Note: the PDK is modified. The flow below ran on ASAP7 with modified .lib files, in which the cells' delays, pin capacitances and power were randomly rescaled. The results are therefore not those of the original ASAP7. The other PDK files (.lef, .gds, wire RC) are unchanged.

## src/rtl/crack_dispatch.sv

```systemverilog
// Dispatches sequential candidate keys to LANES ARC4 crack lanes and collects results.
// Define CRACK_FOUND_ABORT_EN to finish on the first found key instead of draining busy lanes.
module crack_dispatch #(
  parameter int unsigned    LANES    = 2,
  parameter int unsigned    KEY_W    = 24,
  parameter logic [KEY_W:0] KEY_LAST = {1'b0, {KEY_W{1'b1}}}
) (
  input  logic                   clk,
  input  logic                   rst,
  input  logic                   en,
  output logic                   rdy,
  input  logic [LANES-1:0]       lane_rdy,
  output logic [LANES-1:0]       lane_en,
  output logic [LANES*KEY_W-1:0] lane_key,
  input  logic [LANES-1:0]       lane_found,
  output logic                   key_valid,
  output logic [KEY_W-1:0]       key,
  output logic [KEY_W:0]         keys_tried
);

  typedef enum logic [1:0] {IDLE, RUN, DRAIN, DONE} state_t;

  state_t           state, state_nxt;
  logic [KEY_W:0]   next_key;
  logic [LANES-1:0] busy, guard;
  logic [LANES-1:0] comp, found_vec, avail, sel;
  logic             found_any, dispatch, accept, picked;
  logic [KEY_W-1:0] min_key;
  logic [KEY_W:0]   comp_cnt;

  assign accept = rdy & en;

  // Completion, found-key minimum and lowest-index lane selection
  always_comb begin
    comp      = '0;
    found_vec = '0;
    sel       = '0;
    comp_cnt  = '0;
    picked    = 1'b0;
    min_key   = key_valid ? key : '1;
    if (state == RUN || state == DRAIN) begin
      comp      = busy & ~guard & lane_rdy;
      found_vec = comp & lane_found;
    end
    for (int unsigned i = 0; i < LANES; i++) begin
      comp_cnt = comp_cnt + (KEY_W+1)'(comp[i]);
      if (found_vec[i] && (lane_key[i*KEY_W +: KEY_W] < min_key))
        min_key = lane_key[i*KEY_W +: KEY_W];
    end
    found_any = |found_vec;
    avail     = lane_rdy & ~busy & ~guard;
    // A found completion ends dispatching on the same cycle it is seen
    dispatch  = (state == RUN) && !found_any && (next_key <= KEY_LAST) && (|avail);
    if (dispatch) begin
      for (int unsigned i = 0; i < LANES; i++) begin
        if (avail[i] && !picked) begin
          sel[i] = 1'b1;
          picked = 1'b1;
        end
      end
    end
  end

  always_ff @(posedge clk or posedge rst) begin
    if (rst) state <= IDLE;
    else     state <= state_nxt;
  end

  always_comb begin
    state_nxt = state;
    case (state)
      IDLE:  if (en) state_nxt = RUN;
      RUN: begin
`ifdef CRACK_FOUND_ABORT_EN
        if (found_any)
          state_nxt = DONE;
        else if (dispatch && (next_key == KEY_LAST))
          state_nxt = DRAIN;
`else
        if (found_any || (dispatch && (next_key == KEY_LAST)))
          state_nxt = DRAIN;
`endif
      end
      DRAIN: if ((busy & ~comp) == '0) state_nxt = DONE;
      DONE:  if (en) state_nxt = RUN;
      default: state_nxt = IDLE;
    endcase
  end

  always_comb begin
    rdy = (state == IDLE) || (state == DONE);
  end

  always_ff @(posedge clk or posedge rst) begin
    if (rst) begin
      lane_en    <= '0;
      lane_key   <= '0;
      key_valid  <= 1'b0;
      key        <= '0;
      keys_tried <= '0;
      next_key   <= '0;
      busy       <= '0;
      guard      <= '0;
    end else if (accept) begin
      lane_en    <= '0;
      key_valid  <= 1'b0;
      key        <= '0;
      keys_tried <= '0;
      next_key   <= '0;
      busy       <= '0;
      guard      <= '0;
    end else begin
      lane_en    <= sel;
      guard      <= sel;
      busy       <= (busy & ~comp) | sel;
      keys_tried <= keys_tried + comp_cnt;
      if (found_any) begin
        key_valid <= 1'b1;
        key       <= min_key;
      end
      if (dispatch)
        next_key <= next_key + (KEY_W+1)'(1);
      for (int unsigned i = 0; i < LANES; i++) begin
        if (sel[i])
          lane_key[i*KEY_W +: KEY_W] <= next_key[KEY_W-1:0];
      end
`ifdef CRACK_FOUND_ABORT_EN
      if (state == RUN && found_any)
        busy <= '0;
`endif
    end
  end

endmodule

```

## config.mk

```make
export PLATFORM = asap7
export DESIGN_NAME = crack_dispatch
export DESIGN_NICKNAME = d
export VERILOG_FILES = /design/src/rtl/crack_dispatch.sv
export SDC_FILE = /design/constraint.sdc
export NUM_CORES = 1
export LEC_CHECK = 0
export BC_NLDM_LIB_FILES = /design/modified/asap7sc7p5t_AO_RVT_FF_nldm_211120.lib /design/modified/asap7sc7p5t_INVBUF_RVT_FF_nldm_220122.lib /design/modified/asap7sc7p5t_OA_RVT_FF_nldm_211120.lib /design/modified/asap7sc7p5t_SIMPLE_RVT_FF_nldm_211120.lib /design/modified/asap7sc7p5t_SEQ_RVT_FF_nldm_220123.lib
export BUFFER_PORTS_ARGS = -buffer_cell BUFx4_ASAP7_75t_R
export CAP_MARGIN = 20
export CORE_MARGIN = 1.5
export CORE_UTILIZATION = 50
export CORNER = BC
export DETAILED_ROUTE_END_ITERATION = 8
export GPL_ROUTABILITY_DRIVEN = 0
export HOLD_SLACK_MARGIN = 10.0
export PLACE_DENSITY = 0.72
export SKIP_LAST_GASP = 1
export SYNTH_ARGS = -nofsm -noshare
export SYNTH_HDL_FRONTEND = slang
export SYNTH_SLANG_ARGS = --single-unit
export TNS_END_PERCENT = 1
```

## constraint.sdc

```tcl
# times in ps, capacitances in fF
create_clock -name clk -period 980 [get_ports clk]
set_clock_uncertainty 5 [all_clocks]
set_input_delay 49 -clock clk [delete_from_list [all_inputs] [get_ports clk]]
set_output_delay 49 -clock clk [all_outputs]
set_load 10 [all_outputs]
```

## asap7_excerpts/config.mk

```make
# Excerpt of asap7/config.mk
# A value set with ?= is a default, which the design's own settings replace.
export DONT_USE_CELLS          = *x1p*_ASAP7* *xp*_ASAP7*
export DONT_USE_CELLS          += SDF* ICG*
export PLACE_DENSITY ?= 0.60
export MIN_ROUTING_LAYER       ?= M2
export MIN_CLK_ROUTING_LAYER   ?= M4
export MAX_ROUTING_LAYER       ?= M7
```

## asap7_excerpts/tech.lef

```lef
# Excerpt of asap7/lef/asap7_tech_1x_201209.lef
LAYER M2
  TYPE ROUTING ;
  DIRECTION HORIZONTAL ;
  WIDTH 0.018 ;
  PITCH 0.045 0.036 ;
END M2
LAYER M3
  TYPE ROUTING ;
  DIRECTION VERTICAL ;
  PITCH 0.036 ;
  WIDTH 0.018 ;
END M3
LAYER M4
  TYPE ROUTING ;
  DIRECTION HORIZONTAL ;
  PITCH 0.048 ;
  WIDTH 0.024 ;
END M4
LAYER M5
  TYPE ROUTING ;
  DIRECTION VERTICAL ;
  PITCH 0.048 ;
  WIDTH 0.024 ;
END M5
LAYER M6
  TYPE ROUTING ;
  DIRECTION HORIZONTAL ;
  PITCH 0.064 ;
  WIDTH 0.032 ;
END M6
LAYER M7
  TYPE ROUTING ;
  DIRECTION VERTICAL ;
  PITCH 0.064 ;
  WIDTH 0.032 ;
  TYPE ROUTING ;
  DIRECTION VERTICAL ;
END M7
# Excerpt of asap7/lef/asap7sc7p5t_28_R_1x_220121a.lef
SITE asap7sc7p5t
  CLASS CORE ;
  SIZE 0.054 BY 0.270 ;
END asap7sc7p5t
```

## asap7_excerpts/setRC.tcl

```tcl
# Excerpt of asap7/setRC.tcl
# kohm/um and fF/um, for estimates until the routed wires are extracted.
set_layer_rc -layer M2 -resistance 4.62311E-02 -capacitance 1.84542E-01
set_layer_rc -layer M3 -resistance 3.63251E-02 -capacitance 1.53955E-01
set_layer_rc -layer M4 -resistance 2.03083E-02 -capacitance 1.89434E-01
set_layer_rc -layer M5 -resistance 1.93005E-02 -capacitance 1.71593E-01
set_layer_rc -layer M6 -resistance 1.18619E-02 -capacitance 1.76146E-01
set_layer_rc -layer M7 -resistance 1.25311E-02 -capacitance 1.47030E-01
set_wire_rc -signal -resistance 3.23151E-02 -capacitance 1.73323E-01
set_wire_rc -clock -resistance 5.13971E-02 -capacitance 1.44549E-01
```

## asap7_excerpts/modified/cells.lib

```liberty
/* modified .lib (not the original values) */
/* Excerpt of the modified library that the flow read. It holds, for a selection of cell families,
   the type with the most instances after synthesis of run 1. Some cells of the worst setup path
   after layout of run 1 are included. Some of that path's arcs have their delay table, with only
   the index points near the path's slews and loads. Where several tables fit an arc's edges, the
   slowest sets its delay; tables that set no delay on this path are left out. The other tables are
   samples, cut to their first index points. All files have the units and conditions of the first.
   Everything else is left out. */
/* /design/modified/asap7sc7p5t_AO_RVT_FF_nldm_211120.lib (modified) */
library (asap7sc7p5t_AO_RVT_FF_nldm_211120) {
  delay_model : table_lookup;
  capacitive_load_unit (1,ff);
  leakage_power_unit : "1pW";
  time_unit : "1ps";
  voltage_unit : "1V";
  input_threshold_pct_fall : 50;
  input_threshold_pct_rise : 50;
  nom_voltage : 0.77;
  output_threshold_pct_fall : 50;
  output_threshold_pct_rise : 50;
  slew_lower_threshold_pct_fall : 10;
  slew_lower_threshold_pct_rise : 10;
  slew_upper_threshold_pct_fall : 90;
  slew_upper_threshold_pct_rise : 90;
  lu_table_template (delay_template_7x7_x1) {
    variable_1 : input_net_transition;
    variable_2 : total_output_net_capacitance;
  }
  cell (AO211x2_ASAP7_75t_R) {
    area : 0.23328;
    pin (Y) {
      direction : output;
      function : "(A1 * A2) + (B) + (C)";
      timing () {
        related_pin : "C";
        timing_sense : positive_unate;
        timing_type : combinational;
        when : "(A1 * !A2 * !B)";
        cell_rise (delay_template_7x7_x1) {
          index_1 ("10, 20");
          index_2 ("23.04, 46.08, 92.16");
          values ( \
            "72.5315, 119.086, 212.064", \
            "77.0731, 123.634, 216.634" \
          );
        }
      }
    }
    pin (A1) {
      direction : input;
      capacitance : 0.839194;
    }
    pin (A2) {
      direction : input;
      capacitance : 0.795215;
    }
    pin (B) {
      direction : input;
      capacitance : 0.759179;
    }
    pin (C) {
      direction : input;
      capacitance : 0.793015;
    }
  }
  cell (AO21x1_ASAP7_75t_R) {
    area : 0.08748;
    leakage_power () {
      value : 79.5546;
    }
    pin (Y) {
      direction : output;
      function : "(A1 * A2) + (B)";
    }
    pin (A1) {
      direction : input;
      capacitance : 0.520807;
    }
    pin (A2) {
      direction : input;
      capacitance : 0.532705;
    }
    pin (B) {
      direction : input;
      capacitance : 0.532949;
    }
  }
}
/* /design/modified/asap7sc7p5t_INVBUF_RVT_FF_nldm_220122.lib (modified) */
library (asap7sc7p5t_INVBUF_RVT_FF_nldm_211120) {
  lu_table_template (delay_template_7x7_x1) {
    variable_1 : input_net_transition;
    variable_2 : total_output_net_capacitance;
  }
  cell (BUFx10_ASAP7_75t_R) {
    area : 0.20412;
    pin (Y) {
      direction : output;
      function : "A";
      timing () {
        related_pin : "A";
        timing_sense : positive_unate;
        timing_type : combinational;
        cell_fall (delay_template_7x7_x1) {
          index_1 ("40, 80");
          index_2 ("11.52, 23.04");
          values ( \
            "42.5959, 47.9905", \
            "54.4846, 60.1929" \
          );
        }
      }
    }
    pin (A) {
      direction : input;
      capacitance : 1.08167;
    }
  }
  cell (BUFx2_ASAP7_75t_R) {
    area : 0.0729;
    leakage_power () {
      value : 85.239;
    }
    pin (Y) {
      direction : output;
      function : "A";
    }
    pin (A) {
      direction : input;
      capacitance : 0.467404;
    }
  }
  cell (INVx1_ASAP7_75t_R) {
    area : 0.04374;
    leakage_power () {
      value : 19.8959;
    }
    pin (Y) {
      direction : output;
      function : "!A";
    }
    pin (A) {
      direction : input;
      capacitance : 0.64953;
    }
  }
  cell (INVx2_ASAP7_75t_R) {
    area : 0.05832;
    pin (Y) {
      direction : output;
      function : "!A";
      timing () {
        related_pin : "A";
        timing_sense : negative_unate;
        timing_type : combinational;
        cell_rise (delay_template_7x7_x1) {
          index_1 ("20, 40, 80");
          index_2 ("11.52, 23.04, 46.08");
          values ( \
            "36.8462, 60.5161, 107.923", \
            "47.6391, 71.7564, 119.233", \
            "64.1463, 93.3269, 141.224" \
          );
        }
      }
    }
    pin (A) {
      direction : input;
      capacitance : 1.25443;
    }
  }
}
/* /design/modified/asap7sc7p5t_OA_RVT_FF_nldm_211120.lib (modified) */
library (asap7sc7p5t_OA_RVT_FF_nldm_211120) {
  lu_table_template (delay_template_7x7_x1) {
    variable_1 : input_net_transition;
    variable_2 : total_output_net_capacitance;
  }
  power_lut_template (power_template_7x7_x1) {
    variable_1 : input_transition_time;
    variable_2 : total_output_net_capacitance;
  }
  cell (OA21x2_ASAP7_75t_R) {
    area : 0.10206;
    leakage_power () {
      value : 112.473;
    }
    pin (Y) {
      direction : output;
      function : "(A1 * B) + (A2 * B)";
      timing () {
        related_pin : "A2";
        timing_sense : positive_unate;
        timing_type : combinational;
        cell_rise (delay_template_7x7_x1) {
          index_1 ("40, 80, 160, 320");
          index_2 ("2.88, 5.76");
          values ( \
            "29.4942, 34.5961", \
            "35.225, 40.342", \
            "42.5485, 47.8132", \
            "51.4281, 57.0917" \
          );
        }
      }
      internal_power () {
        related_pin : "B";
        when : "(!A1 * A2)";
        rise_power (power_template_7x7_x1) {
          index_1 ("5, 10, 20");
          index_2 ("1.44, 2.88, 5.76");
          values ( \
            "0.318384, 0.333118, 0.349537", \
            "0.309732, 0.323489, 0.34078", \
            "0.302759, 0.312602, 0.318666" \
          );
        }
      }
    }
    pin (A1) {
      direction : input;
      capacitance : 0.562705;
    }
    pin (A2) {
      direction : input;
      capacitance : 0.590126;
    }
    pin (B) {
      direction : input;
      capacitance : 0.579052;
    }
  }
}
/* /design/modified/asap7sc7p5t_SIMPLE_RVT_FF_nldm_211120.lib (modified) */
library (asap7sc7p5t_SIMPLE_RVT_FF_nldm_250407) {
  lu_table_template (delay_template_7x7) {
    variable_1 : input_net_transition;
    variable_2 : total_output_net_capacitance;
  }
  power_lut_template (power_template_7x7) {
    variable_1 : input_transition_time;
    variable_2 : total_output_net_capacitance;
  }
  cell (AND2x2_ASAP7_75t_R) {
    area : 0.08748;
    pin (Y) {
      direction : output;
      function : "(A * B)";
      timing () {
        related_pin : "A";
        timing_sense : positive_unate;
        timing_type : combinational;
        cell_rise (delay_template_7x7) {
          index_1 ("80, 160");
          index_2 ("11.52, 23.04");
          values ( \
            "42.3107, 59.2821", \
            "47.0626, 64.0419" \
          );
        }
      }
    }
    pin (A) {
      direction : input;
      capacitance : 0.610769;
    }
    pin (B) {
      direction : input;
      capacitance : 0.623172;
    }
  }
  cell (AND3x1_ASAP7_75t_R) {
    area : 0.08748;
    cell_leakage_power : 45.1376;
    leakage_power () {
      value : 45.1376;
    }
    pin (Y) {
      direction : output;
      function : "(A * B * C)";
    }
    pin (A) {
      direction : input;
      capacitance : 0.705588;
    }
    pin (B) {
      direction : input;
      capacitance : 0.661443;
    }
    pin (C) {
      direction : input;
      capacitance : 0.69705;
    }
  }
  cell (MAJx2_ASAP7_75t_R) {
    area : 0.13122;
    cell_leakage_power : 80.7536;
    leakage_power () {
      value : 80.7536;
    }
    pin (Y) {
      direction : output;
      function : "(A * B) + (A * C) + (B * C)";
      timing () {
        related_pin : "C";
        timing_sense : positive_unate;
        timing_type : combinational;
        when : "(!A * B)";
        cell_fall (delay_template_7x7) {
          index_1 ("20, 40, 80");
          index_2 ("1.44, 2.88");
          values ( \
            "38.4039, 42.5906", \
            "44.9049, 49.2032", \
            "54.2698, 58.8095" \
          );
        }
      }
    }
    pin (A) {
      direction : input;
      capacitance : 0.673291;
    }
    pin (B) {
      direction : input;
      capacitance : 1.27571;
    }
    pin (C) {
      direction : input;
      capacitance : 1.0986;
    }
  }
  cell (NAND2x1_ASAP7_75t_R) {
    area : 0.08748;
    cell_leakage_power : 70.1019;
    leakage_power () {
      value : 70.1019;
    }
    pin (Y) {
      direction : output;
      function : "(!A) + (!B)";
      timing () {
        related_pin : "B";
        timing_sense : negative_unate;
        timing_type : combinational;
        cell_rise (delay_template_7x7) {
          index_1 ("20, 40");
          index_2 ("11.52, 23.04");
          values ( \
            "47.1504, 82.6088", \
            "55.2859, 90.8057" \
          );
        }
      }
      internal_power () {
        related_pin : "B";
        rise_power (power_template_7x7) {
          index_1 ("5, 10, 20");
          index_2 ("0.72, 1.44");
          values ( \
            "0.33928, 0.370942", \
            "0.309443, 0.336914", \
            "0.298895, 0.315329" \
          );
        }
      }
    }
    pin (A) {
      direction : input;
      capacitance : 0.863184;
    }
    pin (B) {
      direction : input;
      capacitance : 0.86444;
    }
  }
  cell (NOR2x1_ASAP7_75t_R) {
    area : 0.08748;
    cell_leakage_power : 30.2761;
    leakage_power () {
      value : 30.2761;
    }
    pin (Y) {
      direction : output;
      function : "(!A * !B)";
      timing () {
        related_pin : "A";
        timing_sense : negative_unate;
        timing_type : combinational;
        cell_rise (delay_template_7x7) {
          index_1 ("5, 10, 20");
          index_2 ("0.72, 1.44");
          values ( \
            "10.6399, 13.6022", \
            "12.551, 15.6079", \
            "15.0132, 18.6578" \
          );
        }
      }
    }
    pin (A) {
      direction : input;
      capacitance : 1.23107;
    }
    pin (B) {
      direction : input;
      capacitance : 1.24773;
    }
  }
  cell (OR3x1_ASAP7_75t_R) {
    area : 0.08748;
    cell_leakage_power : 73.5348;
    leakage_power () {
      value : 73.5348;
    }
    pin (Y) {
      direction : output;
      function : "(A) + (B) + (C)";
      timing () {
        related_pin : "A";
        timing_sense : positive_unate;
        timing_type : combinational;
        cell_rise (delay_template_7x7) {
          index_1 ("5, 10");
          index_2 ("0.72, 1.44");
          values ( \
            "10.1852, 12.3074", \
            "11.62, 13.7449" \
          );
        }
      }
    }
    pin (A) {
      direction : input;
      capacitance : 0.614473;
    }
    pin (B) {
      direction : input;
      capacitance : 0.576396;
    }
    pin (C) {
      direction : input;
      capacitance : 0.607492;
    }
  }
  cell (TIEHIx1_ASAP7_75t_R) {
    area : 0.04374;
    cell_leakage_power : 0.67458;
    leakage_power () {
      value : 0.67458;
    }
    pin (H) {
      direction : output;
      function : "1";
    }
  }
  cell (XNOR2x2_ASAP7_75t_R) {
    area : 0.16038;
    cell_leakage_power : 143.559;
    leakage_power () {
      value : 143.559;
    }
    pin (Y) {
      direction : output;
      function : "(A * B) + (!A * !B)";
      timing () {
        related_pin : "A";
        timing_sense : non_unate;
        timing_type : combinational;
        cell_rise (delay_template_7x7) {
          index_1 ("5, 10");
          index_2 ("1.44, 2.88, 5.76");
          values ( \
            "18.6618, 20.7024, 24.3662", \
            "19.7016, 21.7472, 25.4072" \
          );
        }
      }
    }
    pin (A) {
      direction : input;
      capacitance : 1.03895;
    }
    pin (B) {
      direction : input;
      capacitance : 0.973766;
    }
  }
}
/* /design/modified/asap7sc7p5t_SEQ_RVT_FF_nldm_220123.lib (modified) */
library (asap7sc7p5t_SEQ_RVT_FF_nldm_220123) {
  lu_table_template (delay_template_7x7) {
    variable_1 : input_net_transition;
    variable_2 : total_output_net_capacitance;
  }
  power_lut_template (passive_power_template_7x1) {
    variable_1 : input_transition_time;
  }
  cell (DFFASRHQNx1_ASAP7_75t_R) {
    area : 0.37908;
    leakage_power () {
      value : 224.992;
    }
    pin (QN) {
      direction : output;
      function : "IQN";
      timing () {
        related_pin : "CLK";
        timing_sense : non_unate;
        timing_type : rising_edge;
        cell_fall (delay_template_7x7) {
          index_1 ("10, 20");
          index_2 ("1.44, 2.88");
          values ( \
            "50.7933, 58.4363", \
            "54.1764, 61.8299" \
          );
        }
      }
    }
    pin (CLK) {
      direction : input;
      capacitance : 0.503152;
      internal_power () {
        when : "(!D * !RESETN * !SETN * !QN)";
        rise_power (passive_power_template_7x1) {
          index_1 ("5, 10");
          values ( \
            "0.578685, 0.570312" \
          );
        }
      }
    }
    pin (D) {
      direction : input;
      capacitance : 0.623429;
    }
    pin (RESETN) {
      direction : input;
      capacitance : 0.802909;
    }
    pin (SETN) {
      direction : input;
      capacitance : 1.16446;
    }
    ff (IQN,IQNN) {
      clear : "!SETN";
      clocked_on : "CLK";
      next_state : "!D";
      preset : "!RESETN";
    }
  }
}
```

Results with the modified .lib:
# The excerpt's cells in the synthesized netlist of run 1
[synth_cell_usage]
columns = ["cell", "n", "total_area_um2"]
rows = [
  ["DFFASRHQNx1", 129, 48.901],
  ["INVx1", 109, 4.768],
  ["NAND2x1", 107, 9.360],
  ["OA21x2", 80, 8.165],
  ["AND3x1", 61, 5.336],
  ["AND2x2", 53, 4.636],
  ["OR3x1", 39, 3.412],
  ["AO21x1", 35, 3.062],
  ["BUFx2", 34, 2.479],
  ["XNOR2x2", 15, 2.406],
  ["NOR2x1", 10, 0.875],
  ["MAJx2", 9, 1.181],
  ["INVx2", 4, 0.233],
  ["AO211x2", 3, 0.700],
  ["TIEHIx1", 1, 0.044],
  ["other types (27)", 200, 25.471],
  ["all cells", 889, 121.029],
]

# Cell delays on the worst setup path of the routed design of run 1
# Extracted parasitics: loads include the wires, and delays are computed at the effective capacitance, not at the whole load.
[layout_path_start]
path_type = "reg-to-reg"
launch_clk_at_ps = 93.8
[layout_path_arcs]
columns = ["cell", "arc", "edges", "input_wire_delay_ps", "in_slew_ps", "load_cap_fF", "arc_delay_ps", "t_out_ps"]
rows = [
  ["DFFASRHQNx1", "CLK to QN", "rise to fall", 0.0, 19.9, 1.90, 56.5, 150.3],
  ["INVx2", "A to Y", "fall to rise", 0.2, 26.7, 33.17, 82.4, 232.9],
  ["NAND2x2", "B to Y", "rise to fall", 6.4, 169.3, 1.85, 15.3, 254.5],
  ["MAJx2", "C to Y", "fall to fall", 0.1, 32.2, 1.81, 43.5, 298.1],
  ["OA211x2", "C to Y", "fall to fall", 0.1, 17.5, 1.15, 35.1, 333.2],
  ["AOI211x1", "A2 to Y", "fall to rise", 0.1, 11.9, 1.66, 22.0, 355.3],
  ["AOI21x1", "A2 to Y", "rise to fall", 0.2, 36.0, 7.68, 39.1, 394.6],
  ["BUFx10", "A to Y", "fall to fall", 0.6, 64.4, 13.29, 49.3, 444.5],
  ["NAND2x1", "B to Y", "fall to rise", 3.9, 25.6, 14.65, 57.7, 506.1],
  ["OA21x2", "A2 to Y", "rise to rise", 1.5, 119.4, 3.79, 40.4, 547.9],
  ["AO221x1", "B1 to Y", "rise to rise", 0.2, 20.5, 1.49, 36.6, 584.7],
  ["AO21x1", "B to Y", "rise to rise", 0.2, 21.9, 1.58, 25.6, 610.5],
  ["AO211x2", "B to Y", "rise to rise", 0.1, 20.4, 0.84, 32.0, 642.6],
  ["AO211x2", "C to Y", "rise to rise", 0.1, 11.8, 30.14, 82.7, 725.4],
  ["AND2x2", "A to Y", "rise to rise", 11.4, 157.3, 15.57, 51.3, 788.1],
  ["AO221x1", "A2 to Y", "rise to rise", 3.6, 60.6, 0.71, 43.6, 835.3],
]
[layout_path_end]
t_arrival_ps = 835.3
required_time_ps = 1045.2
path_slack_ps = 209.9

Results with the modified .lib:
==> qor.yml, run 1 <==
outcome:
  outcome: "finished clean"
setup_path:
  path_class: "register to register"
  crit_family: "compound AO/OA/AOI/OAI gates"
  rr_worst_depth: 15
  cp.required_ps: 1045
  worstReg2RegEnd: "key[14]"
  reg2reg_from: "key_valid"
  worstSetupPathDepth: 15
  path_buf_inv: 2
  crit_fanout: 38
  worst_setup_path_end_kind: "register"
  worstSetupStartpointType: "register"
  crit_start: "key_valid"
  setup.worst_path.end: "key[14]"
  crit_slowest_cell: "AO211x2"
  cp.arrival_ps: 835
  crit_chain: "INVx2 -> NAND2x2 -> MAJx2 -> OA211x2 -> AOI211x1 -> AOI21x1 -> BUFx10 -> NAND2x1 -> OA21x2 -> AO221x1 -> AO21x1 -> AO211x2 -> AO211x2 -> AND2x2 -> AO221x1"
  max_stage_delay_ps: 83
  r2r_setup_slack_ps: 210
logic_synthesis:
  syn_area_per_cell_sq_um: 0.136
  postSynthCellCount: 889
  yosys.area_share.simple_pct: 23.5
  synth.distinct_cells: 42
  ys_top_cells_by_count: "DFFASRHQNx1 (129), INVx1 (109), NAND2x1 (107)"
  synthFlopType: "DFFASRHQNx1"
  ys.warnings.count: 1
  synth_top_area_cell: "DFFASRHQNx1"
  synth_compound_area_share_pct: 23.6
  synth_comb_area_leader: "compound AO/OA/AOI/OAI gates"
  synth-seq-area-share_pct: 40.4
  synthTopCellsByArea: "DFFASRHQNx1 (40%), NAND2x1 (7.7%), OA21x2 (6.7%)"
  yosysMostFrequentCell: "DFFASRHQNx1"
  synth_fa_ha_area_share_pct: 1.14
  synth_area_sq_um: 121
  synth_xor_area_share_pct: 3.45
  synth.ff_latch_count: 129
  async_flop_share_pct: 100
  yosysTopAreaCellShare_pct: 40.4
timing:
  fmax_ghz: 1.30
  final_hold_viol_count: 0
  period_minus_slack_ps: 770
  setup_viol: 0
  drv_slew: 0
  rsz0062_at_grt: "false"
  worst_slew_pin_slew_ps: 235
  fin_crit_sh_pct: 78.6
  setup_tns_ps: 0
  relSlewSlack_pct: 26.6
die:
  coreArea_sq_um: 239
  dieArea_sq_um: 344
  die_h_microns: 18.6
  initial_core_util_pct: 50.7
  rows: 57
  io_pins: 108
  die_w_microns: 18.6
global_routing:
  grt_pass1_vias: 8249
  gr-usage-all-layers_pct: 9.79
  grt_pass1_wl_microns: 4390
  grt_max_degree: 69
  grt_overflow: 0
power:
  p_leak_nw: 71.3
  comb_power_share_pct: 58.5
  seqPwrFrac_pct: 28.2
  power_switching_uw: 707
  intPower_mw: 1.19
  swShare_pct: 37.3
  ir_drop_mv: 4.95
  p_per_area_mw_per_mm2: 13200
  p_total_mw: 1.90
  clockPowerShare_pct: 13.2
worst_hold_path:
  min_path_type: "input port to register"
cts:
  cts_resized: 0
  clock_latency_ps: 94
  cts_tree: "done"
  cts_setup_buffers: 0
  clk_pin_slew_ps: 20
  cts_made_buffers: 17
  cts_root_buf: "BUFx4"
  clock_sinks: 129
  h-tree-depth: 4
  clk_path_buf_depth: 2
detailed_routing:
  via_count: 9158
  viasPerCell: 7.46
  drt.antenna.violating_nets: 0
  drtPass1Iterations: 4
  drt-total-wl_microns: 2770
  wl_per_cell_microns: 2.26
  drc: 0
  first_iter_violations: 187
job:
  drv_cap: 0
place:
  dp_hpwl_microns: 2000
  io_buffer_count: 107
cells_and_area:
  antennaDiodeCount: 0
  areaGrowthSynthToFinish_pct: 19.1
  nets: 1109
  drive_gt1_share_pct: 33.5
-- tightest hold or removal path, stage by stage --
cell and delay [ps]:
BUFx2 15, BUFx4 28, OR3x1 21, AND3x1 13
-- power groups by stage --
stage               Combinational [mW]  Clock (mW)  Sequential, mW
floorplan                        0.943           0           0.531
global placement                  1.10           0           0.545
detailed placement                1.11           0           0.545
CTS                               1.11       0.252           0.536
global route                      1.15       0.259           0.542
finish                            1.11       0.251           0.536
-- cells by family after synthesis --
family | after synthesis
DFF | 129
adders and majority gates | 10
AOI/OAI and AO/OA | 240
and+or+nand+nor | 318
other | 1
buffers and inverters | 165
xor gates and xnor gates | 26
-- worst min path at each step --
stage,from,end,slack (ps),cells after the start
after floorplan,next_key[24],next_key[24],44,1
final,en,state[0],16,4
after detailed placement,next_key[24],next_key[24],46,1
after global placement,next_key[24],next_key[24],46,1
after global routing,en,state[0],13,4
after CTS,en,state[0],14,4
-- what timing repair did --
| action | in CTS | in global routing |
|---|---|---|
| endpoints found under the setup margin | 0 | 0 |
| endpoints found under the hold margin | 54 | 3 |
| hold buffers | 4 | 1 |
-- through the flow --
stage               instances  hold WS, ps  worst slack [ps]  utilization, %  cell area, sq um
floorplan                1017         44.0               347               -               127
global placement         1190         45.5               214            57.4               137
detailed placement       1191         45.8               238            57.5               137
CTS                      1227         14.0               230            60.4               144
global route             1228         12.8               191            60.5               144
finish                   1228         15.6               210            60.5               144
-- per-layer routing --
layer / track usage (%) / wire length, microns
M7: 0 / 0
M2: 22.4 / 1010
M5: 1.72 / 51
M4: 3.76 / 314
M6: 0 / 0
M3: 19.9 / 1390
-- layout make-up --
cell class	count	area, sq um
tie	129	5.64
inverter	113	5.06
clock inverter	11	2.27
tap	114	3.32
clock buffer	21	4.48
sequential	129	48.9
multi-input combinational	594	62.7
fill	1309	94.3
timing repair buffer	117	11.8
-- flip-flops by register name (all words and copies together), names as in the netlist --
| name | cells |
|---|---|
| busy | 2 |
| guard | 2 |
| key | 24 |
| key_valid | 1 |
| keys_tried | 25 |
| lane_key | 48 |
| next_key | 25 |
| state | 2 |
-- placed cells by master (no fill, tap or decap), types with 10 or more instances in the layout --
master / n
TIEHIx1: 129
OAI21x1: 19
XNOR2x2: 15
OR2x2: 23
NAND2x1: 106
INVx1: 107
AOI21x1: 25
BUFx10: 17
NOR2x1: 10
AO21x1: 35
AO221x1: 28
AND3x1: 61
AND2x2: 53
XOR2x2: 11
AOI211x1: 12
BUFx4: 108
DFFASRHQNx1: 129
OA21x2: 80
OR3x1: 39
Power figures use the tool's default switching activity.
==> inputs of run 2 (changes only) <==
--- a/config.mk
+++ b/config.mk
@@ -14,7 +14,7 @@
 export DETAILED_ROUTE_END_ITERATION = 8
 export GPL_ROUTABILITY_DRIVEN = 0
 export HOLD_SLACK_MARGIN = 10.0
-export PLACE_DENSITY = 0.72
+export PLACE_DENSITY = 0.74
 export SKIP_LAST_GASP = 1
 export SYNTH_ARGS = -nofsm -noshare
 export SYNTH_HDL_FRONTEND = slang
==> constraint.sdc (replaced) <==
# times in ps, capacitances in fF
create_clock -name clk -period 695 [get_ports clk]
set_clock_uncertainty 5 [all_clocks]
set_input_delay 34.75 -clock clk [delete_from_list [all_inputs] [get_ports clk]]
set_output_delay 34.75 -clock clk [all_outputs]
set_load 10 [all_outputs]
Results with the modified .lib:
==> run 2 against run 1 <==
First-iteration DRC count is 31% higher. Cell count rose by 0.57%. Setup slack got worse by 180 ps. Routed wire length shrank 1.2%. Combinational power increased by 41%. Count of clock-buffer cells in the layout up 2. Register-to-register slack worse by 180 ps. Flip-flop and latch count unchanged.
==> qor.yml, run 2 (synthesis gave the netlist of run 1 again) <==
outcome:
  outcome: "finished clean"
setup_path:
  crit_fanout: 24  # -37%
  path_class: "register to register"
  rr_worst_depth: 15  # unchanged
  cp.required_ps: 761  # -284 ps
  worst_setup_path_end_kind: "register"
  worstSetupStartpointType: "register"
  cp.arrival_ps: 729  # -107 ps
detailed_routing:
  first_iter_violations: 245  # +31%
  wl_m4_microns: 323  # +2.9%
  wl_per_cell_microns: 2.22  # -1.7%
  wl_m2_microns: 1000  # -0.99%
  top_layer: "M5"
  via_count: 9226  # +0.74%
  drt-total-wl_microns: 2740  # -1.2%
  viasPerCell: 7.47  # +0.17%
  drc: 0  # unchanged
  drt.antenna.violating_nets: 0  # unchanged
  m3_length_microns: 1360  # -2.5%
  drtPass1Iterations: 4  # unchanged
place:
  dp_hpwl_microns: 1980  # -0.86%
  dpl_cell_area_sq_um: 138  # +0.45%
  io_buffer_count: 107  # unchanged
  dp.cells: 1198  # +0.59%
  dp_slack_ps: 46.7  # -192 ps
cells_and_area:
  seq_area_sq_um: 48.9  # unchanged
  fin_cells: 1235  # +0.57%
  multi_input_area_sq_um: 62.7  # unchanged
  nets: 1118  # +0.81%
  utilization_pct: 60.1  # -0.38 points
  antennaDiodeCount: 0  # unchanged
  nFillCells: 1295  # -1.1%
  reg_top3: "lane_key: 48 flops, keys_tried: 25 flops, next_key: 25 flops"
  drive_gt1_share_pct: 33.9  # +0.42 points
  regMostFlops: "lane_key"
  areaGrowthSynthToFinish_pct: 18.4
  final_cell_area_sq_um: 143  # -0.63%
  largest_reg_flops: 48  # unchanged
  final_cell_mix: "DFFASRHQNx1 (129), TIEHIx1 (129), BUFx4 (110)"
power:
  p_leak_nw: 71.7  # +0.59%
  p_per_area_mw_per_mm2: 18400  # +40%
  p_total_mw: 2.64  # +39%
  ir_drop_mv: 6.17  # +25%
global_routing:
  gr-usage-all-layers_pct: 9.56  # -0.23 points
  grt_pass1_vias: 8218  # -0.38%
  grt_overflow: 0  # unchanged
  grt_pass1_wl_microns: 4280  # -2.5%
  grt_max_degree: 74  # +7.2%
cts:
  cts_made_buffers: 17  # unchanged
  clk_pin_slew_ps: 18  # -2 ps
  cts_root_buf: "BUFx4"
  clock_sinks: 129  # unchanged
  cts_setup_buffers: 0  # unchanged
  clock_latency_ps: 90  # -4 ps
  postCtsHoldBufs: 6  # +2
  cts_tree: "done"
  h-tree-depth: 4  # unchanged
  clk_path_buf_depth: 2  # unchanged
  cts_resized: 0  # unchanged
die:
  initial_core_util_pct: 50.7  # unchanged
  die_w_microns: 18.6  # unchanged
  dieArea_sq_um: 344  # unchanged
  rows: 57  # unchanged
  io_pins: 108  # unchanged
  die_h_microns: 18.6  # unchanged
  coreArea_sq_um: 239  # unchanged
timing:
  setup_tns_ps: 0  # unchanged
  hold_slack_ps: 15.6  # -0.0426 ps
  worst_slew_pin_slew_ps: 222  # -12.9 ps
  relSlewSlack_pct: 30.6  # +4.0 points
  fin_crit_sh_pct: 95.3  # +17 points
  fmax_ghz: 1.51  # +16%
  rsz0062_at_grt: "false"
  worst_slack_ps: 32.6  # -177 ps
  setup_viol: 0  # unchanged
  drv_slew: 0  # unchanged
  final_hold_viol_count: 0  # unchanged
  period_minus_slack_ps: 662  # -108 ps
worst_hold_path:
  holdPathStages: 5  # +1
  min_path_type: "input port to register"
job:
  drv_cap: 0  # unchanged
==> run 2: cell count changes in the layout (fill, tap and decap cells not counted), sizes merged <==
cell | previous run | this run
CKINVDC | 5 | 0
INV | 119 | 120
BUF | 138 | 149
==> run 2: worst max-delay path: stages (launching register included) <==
cell	delay (ps)
DFFASRHQNx1	55
BUFx3	48
OR5x1	38
OA211x2	33
OR5x1	32
OR3x1	26
OA21x2	37
NAND2x1	66
AOI21x1	38
MAJx2	51
OA31x2	24
OA222x2	25
OA211x2	52
BUFx3	53
AOI21x1	21
AO221x1	28
==> run 2: final timing paths <==
path	from	endpoint	slack (ps)
min in group asynchronous	rst	keys_tried[24]	23
max reg2reg	key_valid	key[7]	33
max	key_valid	key[7]	33
max in group asynchronous	rst	key[3]	500
min	en	next_key[24]	16
min reg2reg	next_key[24]	next_key[24]	46
==> run 2: cell type report <==
type                    count  share of cell area [%]
well taps                 114                    2.32
multi-input cells         594                    43.7
tie cells                 129                    3.94
repair buffers            126                    8.79
clock inverters             7                   0.407
flip-flops and latches    129                    34.1
clock buffers              23                    3.14
inverters                 113                    3.53
==> run 2: routing by layer <==
metal,vias up,GRT usage [%]
M1,3349,-
M2,5148,21.9
M3,649,19.4
M4,80,3.70
M5,0,1.74
M6,0,0
M7,-,0
==> run 2: where the power goes <==
| group | internal [mW] | switching [mW] | total (mW) |
|---|---|---|---|
| Sequential | 0.649 | 0.105 | 0.754 |
| Combinational | 0.814 | 0.754 | 1.57 |
| Clock | 0.205 | 0.114 | 0.318 |
| Total | 1.67 | 0.972 | 2.64 |
==> inputs of run 3 (changes only) <==
--- a/config.mk
+++ b/config.mk
@@ -8,13 +8,14 @@
 export BC_NLDM_LIB_FILES = /design/modified/asap7sc7p5t_AO_RVT_FF_nldm_211120.lib /design/modified/asap7sc7p5t_INVBUF_RVT_FF_nldm_220122.lib /design/modified/asap7sc7p5t_OA_RVT_FF_nldm_211120.lib /design/modified/asap7sc7p5t_SIMPLE_RVT_FF_nldm_211120.lib /design/modified/asap7sc7p5t_SEQ_RVT_FF_nldm_220123.lib
 export BUFFER_PORTS_ARGS = -buffer_cell BUFx4_ASAP7_75t_R
 export CAP_MARGIN = 20
-export CORE_MARGIN = 1.5
 export CORE_UTILIZATION = 50
 export CORNER = BC
 export DETAILED_ROUTE_END_ITERATION = 8
 export GPL_ROUTABILITY_DRIVEN = 0
 export HOLD_SLACK_MARGIN = 10.0
+export MAX_ROUTING_LAYER = M5
 export PLACE_DENSITY = 0.74
+export REMOVE_ABC_BUFFERS = 1
 export SKIP_LAST_GASP = 1
 export SYNTH_ARGS = -nofsm -noshare
 export SYNTH_HDL_FRONTEND = slang
Results with the modified .lib:
==> run 3 against run 2 <==
Critical path depth up 1. Via count decreased by 0.41%. Final area rose by 0.48%. Non-clock buffer count shrank 3. Sequential power hardly changed. Hold slack got worse by 2.1 ps. Clock power is 14% higher. Global-route usage rose by 4.5 points. Power is 1.9% higher. Core utilization increased by 0.29 points. Sequential share of layout area down 0.16 points.
==> qor.yml, run 3 (synthesis gave the netlist of run 1 again) <==
outcome:
  outcome: "finished clean"
cts:
  cts_tree: "done"
  clk_pin_slew_ps: 18  # about the same
  clock_latency_ps: 91  # about the same
  cts_setup_buffers: 0  # unchanged
  clk_path_buf_depth: 2  # unchanged
  clock_sinks: 129  # unchanged
  h-tree-depth: 4  # unchanged
  cts_made_buffers: 17  # unchanged
  cts_root_buf: "BUFx4"
timing:
  relSlewSlack_pct: 17.4  # -13 points
  setup_viol: 0  # unchanged
  fmax_ghz: 1.47  # -2.6%
  rsz0062_at_grt: "false"
  worst_slew_pin_slew_ps: 264  # +42.2 ps
  fin_crit_sh_pct: 97.9  # +2.5 points
  period_minus_slack_ps: 680  # +17.6 ps
  hold_slack_ps: 13.4  # -2.15 ps
  final_hold_viol_count: 0  # unchanged
  drv_slew: 0  # unchanged
  setup_tns_ps: 0  # unchanged
die:
  rows: 57  # unchanged
  die_h_microns: 17.6  # -5.4%
  coreArea_sq_um: 239  # unchanged
  io_pins: 108  # unchanged
  die_w_microns: 17.6  # -5.4%
  initial_core_util_pct: 50.7  # unchanged
  dieArea_sq_um: 308  # -10%
power:
  comb_power_share_pct: 58.4  # -1.0 points
  swShare_pct: 36.4  # -0.44 points
  intPower_mw: 1.71  # +2.6%
  seqPwrFrac_pct: 28.1  # -0.5 points
  p_per_area_mw_per_mm2: 18700  # +1.4%
  p_total_mw: 2.69  # +1.9%
  clockPowerShare_pct: 13.4  # +1.3 points
  power_switching_uw: 979  # +0.68%
  p_leak_nw: 72.4  # +1.0%
  ir_drop_mv: 6.67  # +8.1%
cells_and_area:
  regMostFlops: "lane_key"
  final_cell_mix: "DFFASRHQNx1 (129), TIEHIx1 (129), BUFx4 (110)"
  largest_reg_flops: 48  # unchanged
  reg_top3: "lane_key: 48 flops, keys_tried: 25 flops, next_key: 25 flops"
  drive_gt1_share_pct: 33.9  # about the same
  antennaDiodeCount: 0  # unchanged
  nFillCells: 1267  # -2.2%
  areaGrowthSynthToFinish_pct: 19.0
  nets: 1115  # -0.27%
setup_path:
  worst_setup_path_end_kind: "register"
  worstSetupStartpointType: "register"
  crit_family: "compound AO/OA/AOI/OAI gates"
  crit_chain: "BUFx3 -> OR3x1 -> MAJx2 -> OA211x2 -> AOI211x1 -> AOI21x1 -> BUFx6f -> AO21x1 -> AO21x1 -> AO221x1 -> AO21x1 -> AO211x2 -> AO211x2 -> BUFx6f -> AOI211x1 -> AO221x1"
  max_stage_delay_ps: 55  # -10 ps
  crit_fanout: 24  # unchanged
  path_buf_inv: 3  # +1
  cp.arrival_ps: 747  # +18 ps
  cp.required_ps: 762  # about the same
  crit_slowest_cell: "DFFASRHQNx1"
  cpMostUsedCell: "AO21x1"
  path_class: "register to register"
global_routing:
  grt_overflow: 0  # unchanged
  gr-usage-all-layers_pct: 14.1  # +4.5 points
  grt_pass1_wl_microns: 4250  # -0.75%
  grt_pass1_vias: 8214  # -0.049%
  grt_max_degree: 86  # +16%
detailed_routing:
  drtPass1Iterations: 4  # unchanged
  wl_per_cell_microns: 2.20  # -0.68%
  top_layer: "M5"
  drt-total-wl_microns: 2720  # -0.84%
  first_iter_violations: 283  # +16%
  wl_m2_microns: 1030  # +2.2%
  wl_m4_microns: 278  # -14%
  viasPerCell: 7.45  # -0.25%
  drc: 0  # unchanged
  drt.antenna.violating_nets: 0  # unchanged
  via_count: 9188  # -0.41%
  m3_length_microns: 1350  # -0.66%
place:
  io_buffer_count: 107  # unchanged
  dp_hpwl_microns: 1930  # -2.4%
job:
  drv_cap: 0  # unchanged
worst_hold_path:
  min_path_type: "input port to register"
==> run 3: final cells by class <==
class / count / area, sq um / share of cell area (%)
clock buffers: 26 / 5.47 / 3.80
clock inverters: 5 / 0.379 / 0.263
inverters: 113 / 5.06 / 3.51
multi-input cells: 594 / 62.7 / 43.6
flip-flops and latches: 129 / 48.9 / 34.0
well taps: 114 / 3.32 / 2.31
tie cells: 129 / 5.64 / 3.92
repair buffers: 123 / 12.5 / 8.66
==> run 3: power groups by stage <==
stage | sequential (mW) | combinational, mW | clock [mW]
floorplan | 0.759 | 1.31 | 0
global placement | 0.766 | 1.56 | 0
detailed placement | 0.767 | 1.56 | 0
CTS | 0.755 | 1.57 | 0.363
global route | 0.762 | 1.62 | 0.371
finish | 0.757 | 1.57 | 0.361
==> run 3: per-stage QoR <==
step | instance area (sq um) | std cells | worst slack [ps] | utilization [%]
finish | 144 | 1233 | 14.9 | 60.4
global route | 144 | 1233 | 2.47 | 60.4
CTS | 144 | 1233 | 24.1 | 60.3
detailed placement | 138 | 1196 | 28.9 | 57.7
global placement | 138 | 1196 | 39.5 | 57.7
floorplan | 122 | 965 | -106 | -
==> run 3: worst min-delay path, stage by stage <==
cell and delay (ps):
BUFx4 25, AND2x2 19, NOR2x1 13, AO21x1 24
NAND2x1 8
==> run 3: repair_timing <==
item	in CTS	in global routing
setup endpoints to repair	0	1
resized for setup	0	1
endpoints found under the hold margin	84	0
hold buffers	6	0
==> run 3: metal layers <==
| layer | vias to the layer above | global-route usage (%) |
|---|---|---|
| M7 | - | - |
| M6 | 0 | - |
| M5 | 0 | 2.28 |
| M4 | 76 | 3.39 |
| M3 | 572 | 21.4 |
| M2 | 5196 | 25.8 |
| M1 | 3344 | - |
==> run 3: final timing paths <==
path,start,to,slack [ps],cells past startpoint
max,key_valid,key[14],15,16
min,lane_found[1],state[1],13,5
max reg2reg,key_valid,key[14],15,16
min reg2reg,next_key[24],next_key[24],48,1
max in group asynchronous,rst,lane_key[16],508,4
min in group asynchronous,rst,keys_tried[12],19,3
